==> config.mk <==
export PLATFORM = ihp-sg13g2
export DESIGN_NAME = line_clear_sequencer
export DESIGN_NICKNAME = d
export VERILOG_FILES = /design/src/rtl/tetris_pkg.sv /design/src/rtl/row_full_detect.sv /design/src/rtl/line_clear_sequencer.sv
export SDC_FILE = /design/constraint.sdc
export NUM_CORES = 1
export LEC_CHECK = 0
export BUFFER_PORTS_ARGS = -buffer_cell sg13g2_buf_4
export CELL_PAD_IN_SITES_DETAIL_PLACEMENT = 1
export CELL_PAD_IN_SITES_GLOBAL_PLACEMENT = 2
export CORE_ASPECT_RATIO = 1.75
export CORE_MARGIN = 24
export CORE_UTILIZATION = 36
export CTS_CLUSTER_DIAMETER = 40
export DETAILED_ROUTE_END_ITERATION = 10
export PLACE_DENSITY_LB_ADDON = 0.1
export RECOVER_POWER = 50
export SETUP_SLACK_MARGIN = 0.5
export SKIP_LAST_GASP = 1
export SYNTH_ARGS = -nofsm -noshare
export SYNTH_HDL_FRONTEND = slang
export SYNTH_SLANG_ARGS = --single-unit
==> constraint.sdc <==
create_clock -name clk -period 3.75 [get_ports clk]
set_input_delay 0.375 -clock clk [delete_from_list [all_inputs] [get_ports clk]]
set_output_delay 0.375 -clock clk [all_outputs]
set_load 0.005 [all_outputs]
==> src/rtl/tetris_pkg.sv <==
// rtl/tetris_pkg.sv - shared types and constants for the line-clear sequencer
//
// Purpose : sequencer state encoding, playfield geometry and small helpers.
// Contents: state_e, MAP_ROWS, MAP_COLS, ROW_IDX_W, FLASH_CNT_W, sat_inc3()
package tetris_pkg;

  typedef enum logic [2:0] {
    ST_IDLE  = 3'd0,
    ST_SCAN  = 3'd1,
    ST_FLASH = 3'd2,
    ST_CLEAR = 3'd3,
    ST_SPAWN = 3'd4,
    ST_OVER  = 3'd5
  } state_e;

  localparam int MAP_ROWS    = 8;
  localparam int MAP_COLS    = 8;
  localparam int ROW_IDX_W   = 3;
  localparam int FLASH_CNT_W = 24;

  // Line counter stops at 7 so a huge cascade never wraps back to a small value.
  function automatic logic [2:0] sat_inc3(input logic [2:0] v);
    return (v == 3'd7) ? v : v + 3'd1;
  endfunction

endpackage

==> src/rtl/row_full_detect.sv <==
// rtl/row_full_detect.sv - combinational full-row finder for the 8x8 playfield
//
// Purpose : flags whether any row is completely filled and returns the
//           lowest-on-screen (highest-index) full row.
// Ports   : occ_map  in  [0:7][0:7] occupancy, row 0 top, 1 = filled
//           any_full out at least one row has all bits set
//           full_idx out highest-index full row (0 when any_full is low)
module row_full_detect
  import tetris_pkg::*;
(
  input  logic [0:MAP_ROWS-1][0:MAP_COLS-1] occ_map,
  output logic                              any_full,
  output logic [ROW_IDX_W-1:0]              full_idx
);

  // Ascending scan: a later (lower on screen) full row overrides an earlier one.
  always_comb begin
    any_full = 1'b0;
    full_idx = '0;
    for (int r = 0; r < MAP_ROWS; r++) begin
      if (&occ_map[r]) begin
        any_full = 1'b1;
        full_idx = ROW_IDX_W'(r);
      end
    end
  end

endmodule

==> src/rtl/line_clear_sequencer.sv <==
// rtl/line_clear_sequencer.sv - post-lock row flash/remove/spawn sequencer
//
// Purpose : after a block locks, repeatedly finds the lowest full row, flashes
//           it for FLASH_CYCLES clocks, hands it to the map owner for removal,
//           and finally either requests the next block or declares game over.
// Ports   : clk, reset (sync, active high)
//           lock_req      in  block merged into map (pulse)
//           occ_map       in  [0:7][0:7] occupancy, row 0 top
//           row_clear_ack in  map owner removed row_clear_idx
//           busy          out not idle
//           flash_en      out flash phase active
//           row_clear_req out removal request, held until ack
//           row_clear_idx out row being flashed/removed
//           score_plus    out one pulse per removed row
//           lines_cleared out rows removed since last accepted lock_req
//           spawn_req     out one pulse: load next block
//           game_over     out sticky end-of-game flag
module line_clear_sequencer
  import tetris_pkg::*;
#(
  parameter int unsigned FLASH_CYCLES = 12_000_000
) (
  input  logic                              clk,
  input  logic                              reset,
  input  logic                              lock_req,
  input  logic [0:MAP_ROWS-1][0:MAP_COLS-1] occ_map,
  input  logic                              row_clear_ack,
  output logic                              busy,
  output logic                              flash_en,
  output logic                              row_clear_req,
  output logic [ROW_IDX_W-1:0]              row_clear_idx,
  output logic                              score_plus,
  output logic [2:0]                        lines_cleared,
  output logic                              spawn_req,
  output logic                              game_over
);

  state_e                 state_q, state_d;
  logic [FLASH_CNT_W-1:0] cnt_q, cnt_d;
  logic [ROW_IDX_W-1:0]   idx_q, idx_d;
  logic [2:0]             lines_q, lines_d;
  logic                   busy_q, flash_en_q, req_q, score_q, spawn_q, over_q;

  logic                   any_full;
  logic [ROW_IDX_W-1:0]   full_idx;

  row_full_detect u_row_full_detect (
    .occ_map  (occ_map),
    .any_full (any_full),
    .full_idx (full_idx)
  );

  always_comb begin
    state_d = state_q;
    cnt_d   = cnt_q;
    idx_d   = idx_q;
    lines_d = lines_q;
    case (state_q)
      ST_IDLE: begin
        if (lock_req) begin
          state_d = ST_SCAN;
          lines_d = 3'd0;
        end
      end
      ST_SCAN: begin
        if (any_full) begin
          idx_d   = full_idx;
          cnt_d   = FLASH_CNT_W'(FLASH_CYCLES - 1);
          state_d = ST_FLASH;
        end else if (|occ_map[0]) begin
          // Nothing to clear and the top row is occupied: no room to spawn.
          state_d = ST_OVER;
        end else begin
          state_d = ST_SPAWN;
        end
      end
      ST_FLASH: begin
        if (cnt_q == '0) state_d = ST_CLEAR;
        else             cnt_d   = cnt_q - 1'b1;
      end
      ST_CLEAR: begin
        // Return to SCAN so rows shifted down by the removal get re-checked.
        if (row_clear_ack) begin
          lines_d = sat_inc3(lines_q);
          state_d = ST_SCAN;
        end
      end
      ST_SPAWN: state_d = ST_IDLE;
      ST_OVER:  state_d = ST_OVER;
      default:  state_d = ST_IDLE;
    endcase
  end

  // Outputs are decoded from the next state so they line up with the state
  // they describe while still coming straight from flops.
  always_ff @(posedge clk) begin
    if (reset) begin
      state_q    <= ST_IDLE;
      cnt_q      <= '0;
      idx_q      <= '0;
      lines_q    <= 3'd0;
      busy_q     <= 1'b0;
      flash_en_q <= 1'b0;
      req_q      <= 1'b0;
      score_q    <= 1'b0;
      spawn_q    <= 1'b0;
      over_q     <= 1'b0;
    end else begin
      state_q    <= state_d;
      cnt_q      <= cnt_d;
      idx_q      <= idx_d;
      lines_q    <= lines_d;
      busy_q     <= (state_d != ST_IDLE);
      flash_en_q <= (state_d == ST_FLASH);
      req_q      <= (state_d == ST_CLEAR);
      score_q    <= (state_q == ST_CLEAR) && row_clear_ack;
      spawn_q    <= (state_d == ST_SPAWN);
      over_q     <= (state_d == ST_OVER);
    end
  end

  assign busy          = busy_q;
  assign flash_en      = flash_en_q;
  assign row_clear_req = req_q;
  assign row_clear_idx = idx_q;
  assign score_plus    = score_q;
  assign lines_cleared = lines_q;
  assign spawn_req     = spawn_q;
  assign game_over     = over_q;

endmodule

# --- After elaboration in Yosys (flattened, before gate mapping) ---
# Cells that the tools add are included.
# W data, S select, Z words.
totals:
  reg_bits: 39
  in_bits: 68
classes:
  addsub: 2
  mux: 28
  n_eq_ne: 14
  n_reduce_logical: 18
ops:
  columns: ["cell", "count"]
  rows:
  - ["$reduce_and A8 Y1", 8]
  - ["$mux W24", 2]
  - ["$pmux W24 S2", 1]
  - ["$mux W3", 11]
  - ["$logic_not A24 Y1", 1]
  - ["$sub A24 B1 Y24 const B", 1]
  - ["$pmux W3 S5", 1]
  - ["$eq A3 B2 Y1 const B", 4]
  - ["$eq A3 B3 Y1 const B", 4]
  - ["$mux W1", 10]
  - ["$ne A2 B2 Y1 const B", 5]
  - ["$reduce_or A8 Y1", 1]
  - ["$pmux W3 S2", 1]
  - ["$mux W2", 2]
  - ["$reduce_and A4 Y1", 1]
  - ["$reduce_bool A2 Y1", 2]
  - ["$add A3 B1 Y3 const B", 1]
  - ["$eq A3 B1 Y1 const B", 1]
  - ["$logic_not A3 Y1", 1]
  - ["$reduce_and A3 Y1", 1]
  - ["$reduce_bool A3 Y1", 1]
  - ["$reduce_and A2 Y1", 1]
  - ["$logic_and A1 B1 Y1", 1]

# --- Logic depth before layout (Yosys ltp) ---
# Gate-level depths: netlist of run 1.
depth:
  word_depth: 12
  depth_mapped: 7

# --- By module ---
# Synthesis of run 1 repeated with hierarchy kept, for this count alone.
hier_totals:
  hier_cells: 284
  area_unflattened_um2: 4200.1
by_module_without_submodules:
  columns: ["mod", "area_per_inst_um2", "instances", "cells_each", "seq_area_each_um2"]
  rows:
  - ["line_clear_sequencer", 3846.3, 1, 249, 1910.6]
  - ["row_full_detect", 353.8, 1, 35, 0.0]

# --- Worst setup path before layout of run 1 ---
# Ideal clock, no wire load.
synth_timing:
  path_kind: "input port to flip-flop"
  start: "input port occ_map[9] (netlist bit)"
  end: "register cnt_q[6]"
  slack_ns: 2.448
  n_path_buf: 2
  path_stages: 7
  t_arrival_ns: 1.176
  setup_ns: 0.126
  t_required_ns: 3.624
  path_cell_list: "and4_1 a22oi_1 nand4_1 buf_1 buf_1 a221oi_1 nor3_1"
synth_via:
  elab_chain_cells: 5
synth_rtl:
  columns: ["element", "line", "text"]
  rows:
  - ["start, declared", "line_clear_sequencer.sv:26", "input logic [0:MAP_ROWS-1][0:MAP_COLS-1] occ_map,"]
  - ["$reduce_and A8 Y1", "row_full_detect.sv:21", "if (&occ_map[r]) begin"]
  - ["$mux W1 (2 in series)", "row_full_detect.sv:21", null]
  - ["$ne A2 B2 Y1 (no line)", null, null]
  - ["$reduce_and A3 Y1 (no line)", null, null]
  - ["end signal, assigned", "line_clear_sequencer.sv:110", "cnt_q <= cnt_d;"]
  - ["end, declared", "line_clear_sequencer.sv:39", "logic [FLASH_CNT_W-1:0] cnt_q, cnt_d;"]
# Every way passes these cells.
# A chain may end at the register's enable or synchronous reset.

# --- Worst setup path after layout of run 1 ---
layout_timing:
  start: "input port occ_map[9] (netlist bit)"
  end: "register cnt_q[14]"
# The elaborated chain is that of the path after synthesis.

==> reports/qor.yml, run 1 <==
htree_levels: 3
rrSetupSlack_ps: 2110
rsz0062_at_grt: "false"
viasPerCell: 6.14
placed_cell_area_um2: 5900
crit_path_max_fanout: 8
synth_top_flop_cell: "dfrbpq_1"
final_area_um2: 6100
drive_gt1_frac: 0.191
grt_first_pass_wirelength_um: 20300
vias: 2572
power_frac_seq: 0.594
rows: 38
timing.fmax_mhz: 546
cts_made_buffers: 9
synth_area_per_cell_um2: 15.4
cts_buffer_depth: 2
fillCellCount: 855
synth_cell_types: 31
wl_per_cell_um: 32.1
die_h_um: 195
cap_violations: 0
relSlewSlack: 0.827
fin_crit_sh: 0.489
cts-resized-gates: 0
setup_ws_ps: 1920
crit_path_start_kind: "input pin"
worst_hold_slack_ps: 299
r2r_cells: 6
holdPathEnd: "row_clear_idx[2]$_SDFFE_PP0P_"
preCtsSetupSlack_ps: 1890
final_hold_viol_count: 0
cp-end-kind: "flop"
drtPass1Iterations: 4
drtIter0Drc: 129
grt_max_degree: 9
routabilityCongestion: 0.606
die_w_um: 132
finalSetupViolCount: 0
top_usage_layer: "Metal2"
grt-ovfl-total: 0
nNetsFinal: 488
r2r_start: "cnt_q[16]$_SDFFE_PP0P_"
area_growth_pct: 36.4
whs_path_depth: 2
required_ps: 3810
cts_hold_buffers: 0
clk_latency_ps: 180
swShare: 0.175
grt_usage: 0.0732
clock_skew_ps: 3.74
hp-start: "row_clear_idx[2]$_SDFFE_PP0P_"
power_frac_comb: 0.110
fanout_violations: 0
hp-class: "reg2reg"
setup_tns_ps: 0
wl_um: 13400
grtUsagemetal3: 0.0920
seq_area_frac_synth: 0.427
grt_pass1_vias: 2666
fin_cells: 419
initial_core_util: 0.371
ant_nets: 0
cts_tree: "done"
cts-root-buf: "buf_8"
core-area_um2: 12100
clock-sinks: 39
drc: 0
ys.warnings.count: 1
antenna_cells: 0
syn_inst: 291
outcome: "finished, final reports clean"
p_int_mw: 0.805
power.share.clock: 0.296
io_buffers: 79
hpwl_um: 11400
tightest_slew_ps: 433
nWellTaps: 0
p_sw_mw: 0.171
slew_viol_final: 0
clk_pin_slew_worst_paths_ps: 30
grt_use_metal4: 0
io_pins: 80
die-area_um2: 25800
syn_area_um2: 4470
antenna_found_initial: 0
dp_cells: 409
critPathArrivalTime_ps: 1890
p_leak_nw: 369
use_metal2: 0.215
cts_setup_buffers: 0
path_class: "in2reg"
synth_seq_cells: 39
finalCriticalPeriod_ps: 1830
r2r-end: "cnt_q[12]$_SDFFE_PP0P_"
power.density_nw_per_um2: 160
ir_drop_v: 0.000856
==> layout make-up <==
type	count	area, µm²	share of cell area
Tie cell	39	283	0.0464
Multi-Input combinational cell	229	2400	0.394
Clock inverter	1	5.44	0.000892
Clock buffer	9	212	0.0348
Timing Repair Buffer	94	1240	0.203
Sequential cell	39	1910	0.313
Inverter	8	43.5	0.00714
==> synthesized netlist by cell type (7+ instances only) <==
cell type  count  area, µm²
a22oi_1        9       97.6
nand2b_1       7       63.5
nand2_1       22        160
a221oi_1      13        189
o21ai_1       10       90.7
nor3_1        16        145
and3_1        10        127
nand3_1       16        145
a21oi_1       21        191
buf_1         11       79.8
nand4_1       11        120
nor4_1        14        152
and4_1        20        290
and2_1         9       81.6
nor2_1        19        138
inv_1          8       43.5
dfrbpq_1      39       1910
nor2b_1        7       63.5
==> layout by cell type, fill, tap and decap left out <==
master / instances
a21o_1: 4
a21oi_1: 21
a221oi_1: 13
a22oi_1: 9
and2_1: 9
and3_1: 10
and4_1: 20
buf_1: 17
buf_4: 65
buf_8: 9
dfrbpq_1: 39
dlygate4sd2_1: 12
inv_1: 9
mux2_1: 2
nand2_1: 22
nand2b_1: 7
nand3_1: 16
nand3b_1: 1
nand4_1: 11
nor2_1: 19
nor2b_1: 7
nor2b_2: 1
nor3_1: 16
nor3_2: 4
nor4_1: 14
nor4_2: 1
o21ai_1: 10
or2_1: 3
or3_1: 4
or4_1: 3
tiehi: 39
xnor2_1: 1
xor2_1: 1
==> worst max-delay path by stage <==
stage,startpoint,endpoint,slack (ps)
floorplan,occ_map[9],cnt_q[6]$_SDFFE_PP0P_,2450
global placement,occ_map[9],cnt_q[14]$_SDFFE_PP0P_,1960
detailed placement,occ_map[9],cnt_q[14]$_SDFFE_PP0P_,1890
CTS,occ_map[9],cnt_q[14]$_SDFFE_PP0P_,2070
global route,occ_map[9],cnt_q[14]$_SDFFE_PP0P_,1790
finish,occ_map[9],cnt_q[14]$_SDFFE_PP0P_,1920
==> per-layer routing <==
layer,wire length (µm),vias to the layer above
Metal1,-,1354
Metal2,8170,1163
Metal3,4900,52
Metal4,361,3
Metal5,10,-
==> flip-flops by register name, summed over array words and instances (netlist names) <==
signal         flops
spawn_req          1
game_over          1
busy               1
cnt_q             24
row_clear_req      1
flash_en           1
state_q            3
lines_cleared      3
score_plus         1
row_clear_idx      3
==> stage by stage <==
stage,power [mW],util
2_1_floorplan,0.633,-
3_3_place_gp,0.690,0.489
3_5_place_dp,0.693,0.489
4_1_cts,0.981,0.507
5_1_grt,1.01,0.506
6_report,0.976,0.506
==> worst max-delay path, stage by stage <==
cell	delay [ps]
dlygate4sd2_1	190
and4_1	120
a22oi_1	200
nand4_1	420
nand2_1	220
buf_1	220
a21o_1	150
==> cell families after synthesis <==
group | count (synthesis) | share of synthesized area
other | 1 | 0.00162
AO/OA/AOI/OAI | 57 | 0.138
buffers and inverters | 22 | 0.0337
XOR/XNOR | 2 | 0.00649
multiplexers | 2 | 0.00811
AND/OR/NAND/NOR | 168 | 0.385
flip-flops | 39 | 0.427
==> power groups by stage <==
stage / registers [mW] / logic, mW / clock network, mW
3_3_place_gp: 0.585 / 0.106 / 0
3_5_place_dp: 0.585 / 0.108 / 0
4_1_cts: 0.580 / 0.108 / 0.293
2_1_floorplan: 0.583 / 0.0496 / 0
5_1_grt: 0.580 / 0.118 / 0.311
6_report: 0.580 / 0.108 / 0.289
Note: power is estimated with default switching activity, not from simulation.
==> run 2, diff against run 1 <==
--- a/config.mk
+++ b/config.mk
@@ -10,7 +10,7 @@
 export CELL_PAD_IN_SITES_GLOBAL_PLACEMENT = 2
 export CORE_ASPECT_RATIO = 1.75
 export CORE_MARGIN = 24
-export CORE_UTILIZATION = 36
+export CORE_UTILIZATION = 30
 export CTS_CLUSTER_DIAMETER = 40
 export DETAILED_ROUTE_END_ITERATION = 10
 export PLACE_DENSITY_LB_ADDON = 0.1
==> constraint.sdc (replaced) <==
create_clock -name clk -period 1.5 [get_ports clk]
set_input_delay 0.15 -clock clk [delete_from_list [all_inputs] [get_ports clk]]
set_output_delay 0.15 -clock clk [all_outputs]
set_load 0.005 [all_outputs]
==> run 2 against run 1 <==
Against the previous run:
- via count rose by 17%
- global-route usage fell by 0.40 points
- clock power rose to 2.7 times the previous value
- worst hold slack got worse by 180 ps
- largest power group unchanged
==> reports/qor.yml, run 2 (same netlist as run 1, synthesis figures left out) <==
hp-class: "in2reg"  # was reg2reg
wl_metal4_um: 1070  # was 361 µm
clk_pin_slew_worst_paths_ps: 30  # about the same
rrSetupSlack_ps: 170  # was 2110 ps
largest_reg_flops: 24  # unchanged
hpwl_um: 11300  # was 11400 µm
hp-start: "reset"  # was row_clear_idx[2]$_SDFFE_PP0P_
whs_path_depth: 2  # unchanged
vias: 3001  # was 2572
io_pins: 80  # unchanged
fin_crit_sh: 0.889
viasPerCell: 5.85  # was 6.14
initial_core_util: 0.306  # was 0.371
path_class: "reg2reg"  # was in2reg
slew_viol_final: 0  # unchanged
routabilityCongestion: 0.585  # was 0.606
antenna_found_initial: 0  # unchanged
critPathArrivalTime_ps: 1390  # was 1890 ps
nNetsFinal: 577  # was 488
final_common_cell: "buf_1"  # was buf_4
metal3_length_um: 5710  # was 4900 µm
utilization: 0.490  # was 0.506
clock_skew_ps: 5.32  # was 3.74 ps
grt_pass1_vias: 2979  # was 2666
finalCriticalPeriod_ps: 1330
fanout_violations: 0  # unchanged
p_leak_nw: 460  # was 369 nW
crit_path_max_fanout: 7  # was 8
outcome: "finished, final reports clean"  # unchanged
core-area_um2: 14600  # was 12100 µm²
drive_gt1_frac: 0.296  # was 0.191
fillCellCount: 1067  # was 855
crit_path_start_kind: "flop"  # was input pin
ant_nets: 0  # unchanged
cap_violations: 0  # unchanged
cts_hold_buffers: 0  # unchanged
area_growth_pct: 60.2  # was 36.4%
holdPathEnd: "cnt_q[16]$_SDFFE_PP0P_"  # was row_clear_idx[2]$_SDFFE_PP0P_
wl_um: 14900  # was 13400 µm
drc: 0  # unchanged
tightest_slew_ps: 229  # was 433 ps
clk_latency_ps: 180  # about the same
htree_levels: 3  # unchanged
r2r-end: "cnt_q[2]$_SDFFE_PP0P_"  # was cnt_q[12]$_SDFFE_PP0P_
grt-ovfl-total: 0  # unchanged
preCtsSetupSlack_ps: 99.6  # was 1890 ps
drtIter0Drc: 172  # was 129
placed_cell_area_um2: 6160  # was 5900 µm²
wl_per_cell_um: 28.9  # was 32.1 µm
die-area_um2: 29400  # was 25800 µm²
rsz0062_at_grt: "true"  # was false
grt_first_pass_wirelength_um: 22000  # was 20300 µm
seqCellArea_um2: 1950  # was 1910 µm²
grt_usage: 0.0691  # was 0.0732
regMostFlops: "cnt_q"  # unchanged
ir_drop_v: 0.00287  # was 0.000856 V
cts_buffer_depth: 2  # unchanged
setup_tns_ps: 0  # unchanged
final_area_um2: 7160  # was 6100 µm²
required_ps: 1560  # was 3810 ps
drtPass1Iterations: 4  # unchanged
final_hold_viol_count: 0  # unchanged
cts-root-buf: "buf_8"  # unchanged
relSlewSlack: 0.909  # was 0.827
r2r_start: "cnt_q[21]$_SDFFE_PP0P_"  # was cnt_q[16]$_SDFFE_PP0P_
rows: 42  # was 38
multi_input_area_um2: 2550  # was 2400 µm²
timing.fmax_mhz: 750
wl_metal2_um: 8070  # was 8170 µm
cts_made_buffers: 9  # unchanged
nWellTaps: 0  # unchanged
clock-sinks: 39  # unchanged
cp-end-kind: "flop"  # unchanged
io_buffers: 79  # unchanged
finalSetupViolCount: 0  # unchanged
final_cell_mix: "buf_1, buf_4, tiehi, dfrbpq_2, dfrbpq_1"  # was buf_4, dfrbpq_1, tiehi, nand2_1, a21oi_1
cts_tree: "done"  # unchanged
power.density_nw_per_um2: 365  # was 160 nW/µm²
die_w_um: 140  # was 132 µm
setup_ws_ps: 166  # was 1920 ps
grt_max_degree: 9  # unchanged
r2r_cells: 7  # was 6
die_h_um: 210  # was 195 µm
antenna_cells: 0  # unchanged
## run 2: cell count changes in the layout (fill, tap and decap cells not counted), sizes merged
cell,change
buf,+95
dlygate4sd2,-1
## run 2: worst max path at each step
stage | from | end | slack (ps) | cells after the start
after floorplan | cnt_q[4]$_SDFFE_PP0P_ | cnt_q[13]$_SDFFE_PP0P_ | 370 | 5
after global placement | cnt_q[11]$_SDFFE_PP0P_ | cnt_q[7]$_SDFFE_PP0P_ | 140 | 6
after detailed placement | cnt_q[20]$_SDFFE_PP0P_ | cnt_q[1]$_SDFFE_PP0P_ | 100 | 7
after CTS | cnt_q[21]$_SDFFE_PP0P_ | cnt_q[13]$_SDFFE_PP0P_ | 220 | 7
after global routing | cnt_q[19]$_SDFFE_PP0P_ | cnt_q[13]$_SDFFE_PP0P_ | 90 | 7
final | cnt_q[21]$_SDFFE_PP0P_ | cnt_q[2]$_SDFFE_PP0P_ | 170 | 7
## run 2: critical path, cell delays in order (launching register included)
cell and delay (ps):
dfrbpq_2 180, nor4_2 240, and4_2 230, nand3_1 90, buf_4 130, buf_8 90, a221oi_1 170, nor3_2 80
## run 2: layer usage
metal	part of all wire	vias up	global-route usage
Metal5	0	-	0
Metal4	0.072	0	0.00185
Metal3	0.38	104	0.0941
Metal2	0.54	1347	0.191
Metal1	-	1550	-
## run 2: per-stage QoR
stage / hold WS [ps] / std cells / power, mW
floorplan: 240 / 329 / 1.60
global placement: 289 / 425 / 1.75
detailed placement: 302 / 425 / 1.76
CTS: 114 / 489 / 2.62
global route: 119 / 513 / 2.71
finish: 120 / 513 / 2.62
## run 2: what timing repair did
item | in CTS | in global routing
endpoints found under the setup margin | 35 | 37
setup buffers | 49 | 24
resized for setup | 47 | 10
pin swaps | 30 | 26
endpoints found under the hold margin | 0 | 0
## run 2: area by class of cell
cell class                 instances  area share
clock buffer                      14      0.0347
clock inverter                     1    0.000760
inverter                           8     0.00633
multi-input combinational        229       0.356
sequential                        39       0.272
tie                               39      0.0395
timing repair buffer             183       0.291
## run 2: where the power goes
group | total (mW) | internal [mW] | switching, mW
clock | 0.793 | 0.480 | 0.313
combinational | 0.371 | 0.197 | 0.174
sequential | 1.45 | 1.44 | 0.0134
==> run 3, diff against run 2 <==
--- a/config.mk
+++ b/config.mk
@@ -10,7 +10,7 @@
 export CELL_PAD_IN_SITES_GLOBAL_PLACEMENT = 2
 export CORE_ASPECT_RATIO = 1.75
 export CORE_MARGIN = 24
-export CORE_UTILIZATION = 30
+export CORE_UTILIZATION = 36
 export CTS_CLUSTER_DIAMETER = 40
 export DETAILED_ROUTE_END_ITERATION = 10
 export PLACE_DENSITY_LB_ADDON = 0.1
==> constraint.sdc (replaced) <==
create_clock -name clk -period 1.72 [get_ports clk]
set_input_delay 0.172 -clock clk [delete_from_list [all_inputs] [get_ports clk]]
set_output_delay 0.172 -clock clk [all_outputs]
set_load 0.005 [all_outputs]
==> run 3 against run 2 <==
Against the previous run:
- register-to-register slack better by 150 ps
- final area down 3.2%
- clock skew down 2.7 ps
- count of clock-buffer cells in the layout down 5
- total power down 15%
- critical endpoint is now cnt_q[12]$_SDFFE_PP0P_
- largest cell class unchanged
- worst hold slack better by 40 ps
==> reports/qor.yml, run 3 (same netlist as run 1, synthesis figures left out) <==
worst_hold_slack_ps: 160  # was 120 ps
final_area_um2: 6930  # was 7160 µm²
area_growth_pct: 55.1  # was 60.2%
drive_gt1_frac: 0.290  # was 0.296
largest_reg_flops: 24  # unchanged
regMostFlops: "cnt_q"  # unchanged
p_int_mw: 1.81  # was 2.12 mW
cp-end-kind: "flop"  # unchanged
power_frac_seq: 0.573  # was 0.555
crit_top_cell: "buf_1"
crit_slowest_cell: "nor4_1"  # was nor4_2
wl_um: 15900  # was 14900 µm
cts_buffer_depth: 2  # unchanged
wl_metal2_um: 9410  # was 8070 µm
preCtsSetupSlack_ps: 204  # was 99.6 ps
clock_skew_ps: 2.67  # was 5.32 ps
initial_core_util: 0.371  # was 0.306
die-area_um2: 25800  # was 29400 µm²
setup_ws_ps: 315  # was 166 ps
cap_violations: 0  # unchanged
crit_family: "simple AND/OR/NAND/NOR gates"  # unchanged
core-area_um2: 12100  # was 14600 µm²
cts_hold_buffers: 0  # unchanged
grt_usage: 0.0775  # was 0.0691
outcome: "finished, final reports clean"  # unchanged
wl_per_cell_um: 32.2  # was 28.9 µm
power_mw: 2.21  # was 2.62 mW
worst_path_largest_cell_delay_ps: 210  # was 240 ps
final_hold_viol_count: 0  # unchanged
slew_viol_final: 0  # unchanged
die_h_um: 195  # was 210 µm
vias: 3020  # was 3001
power.share.clock: 0.284  # was 0.303
tightest_slew_ps: 296  # was 229 ps
finalSetupViolCount: 0  # unchanged
cts_made_buffers: 9  # unchanged
rows: 38  # was 42
io_buffers: 79  # unchanged
wl_metal4_um: 816  # was 1070 µm
timing.fmax_mhz: 712  # was 750 MHz
rsz0062_at_grt: "true"  # unchanged
crit_path_start_kind: "flop"  # unchanged
cts-root-buf: "buf_8"  # unchanged
setup_tns_ps: 0  # unchanged
nNetsFinal: 562  # was 577
final_cell_mix: "buf_4, buf_1, tiehi, nand2_1, dfrbpq_1"  # was buf_1, buf_4, tiehi, dfrbpq_2, dfrbpq_1
path_class: "reg2reg"  # unchanged
grt_pass1_vias: 2859  # was 2979
cts_tree: "done"  # unchanged
relSlewSlack: 0.882  # was 0.909
drc: 0  # unchanged
hpwl_um: 11600  # was 11300 µm
power.density_nw_per_um2: 319  # was 365 nW/µm²
nWellTaps: 0  # unchanged
viasPerCell: 6.13  # was 5.85
placed_cell_area_um2: 5950  # was 6160 µm²
final_common_cell: "buf_4"  # was buf_1
drtIter0Drc: 274  # was 172
crit_chain: "nor4_1 > buf_1 > and4_1 > nand3_1 > buf_1 > buf_4 > and3_1 > nor3_1"  # was nor4_2 > and4_2 > nand3_1 > buf_4 > buf_8 > a221oi_1 > nor3_2
hp-class: "in2reg"  # unchanged
clk_latency_ps: 180  # about the same
p_sw_mw: 0.407  # was 0.500 mW
power_frac_comb: 0.143  # was 0.142
grt_max_degree: 9  # unchanged
routabilityCongestion: 0.608  # was 0.585
grt-ovfl-total: 0  # unchanged
critPathArrivalTime_ps: 1440  # was 1390 ps
io_pins: 80  # unchanged
clock-sinks: 39  # unchanged
path_buf_inv: 3  # was 2
crit_path_max_fanout: 5  # was 7
clk_pin_slew_worst_paths_ps: 30  # about the same
antenna_cells: 0  # unchanged
swShare: 0.184  # was 0.191
rrSetupSlack_ps: 320  # was 170 ps
grt_first_pass_wirelength_um: 21500  # was 22000 µm
metal3_length_um: 5650  # was 5710 µm
htree_levels: 3  # unchanged
antenna_found_initial: 0  # unchanged
ant_nets: 0  # unchanged
die_w_um: 132  # was 140 µm
ir_drop_v: 0.00640  # was 0.00287 V
p_leak_nw: 315  # was 460 nW
required_ps: 1750  # was 1560 ps
drtPass1Iterations: 4  # unchanged
finalCriticalPeriod_ps: 1400  # was 1330 ps
fin_crit_sh: 0.817  # was 0.889
fanout_violations: 0  # unchanged
[run 3: cell types whose count changed in the layout (fill, tap and decap cells not counted), moves of 2 or more]
cell     before  now
buf_2        12   14
buf_1        86   69
nand2_2       6    1
a21oi_1      17   19
nor3_1       14   10
nand2_1      16   21
a21oi_2       4    2
buf_8        18   13
nor3_2        6   10
[run 3: worst paths after layout]
| check | from | end | depth (start not counted) |
|---|---|---|---|
| worst min-delay path | reset | lines_cleared[0]$_SDFFE_PP0P_ | 2 |
| worst min register to register | row_clear_idx[2]$_SDFFE_PP0P_ | row_clear_idx[2]$_SDFFE_PP0P_ | 2 |
| worst max-delay path | cnt_q[19]$_SDFFE_PP0P_ | cnt_q[12]$_SDFFE_PP0P_ | 8 |
| worst max register to register | cnt_q[19]$_SDFFE_PP0P_ | cnt_q[12]$_SDFFE_PP0P_ | 8 |
[run 3: layout make-up]
class / instances / area (µm²)
fillers: 847 / 5130
multi-input cells: 229 / 2550
flip-flops and latches: 39 / 1950
repair buffers: 168 / 1900
tie cells: 39 / 283
clock buffers: 9 / 212
inverters: 8 / 43.5
clock inverters: 1 / 5.44
[run 3: metrics by stage]
stage	utilization	std cells
2_1_floorplan	-	329
3_3_place_gp	0.494	416
3_5_place_dp	0.494	416
4_1_cts	0.542	456
5_1_grt	0.575	493
6_report	0.575	493
[run 3: timing repair]
item / 4_1_cts / 5_1_grt
pin swaps: 28 / 44
endpoints found under the hold margin: 0 / 0
setup buffers: 30 / 37
endpoints found under the setup margin: 26 / 32
gates resized for setup: 33 / 33
[run 3: power by group through the flow]
stage          clock network, mW  logic, mW  registers [mW]
6_report                   0.629      0.316            1.27
5_1_grt                    0.683      0.341            1.27
4_1_cts                    0.638      0.264            1.27
3_5_place_dp                   0      0.237            1.27
3_3_place_gp                   0      0.233            1.27
2_1_floorplan                  0      0.108            1.27
[run 3: worst reg2reg max path, stage by stage (launching register included)]
cell and delay (ps):
dfrbpq_1 200, nor4_1 210, buf_1 120, and4_1 160, nand3_1 90, buf_1 150
buf_4 130, and3_1 80, nor3_1 120
[run 3: layer usage]
metal,vias to the layer above,global-route usage,share of wire
Metal1,1507,-,-
Metal2,1408,0.228,0.59
Metal5,-,0,0.00057
Metal4,2,0,0.051
Metal3,103,0.0965,0.36
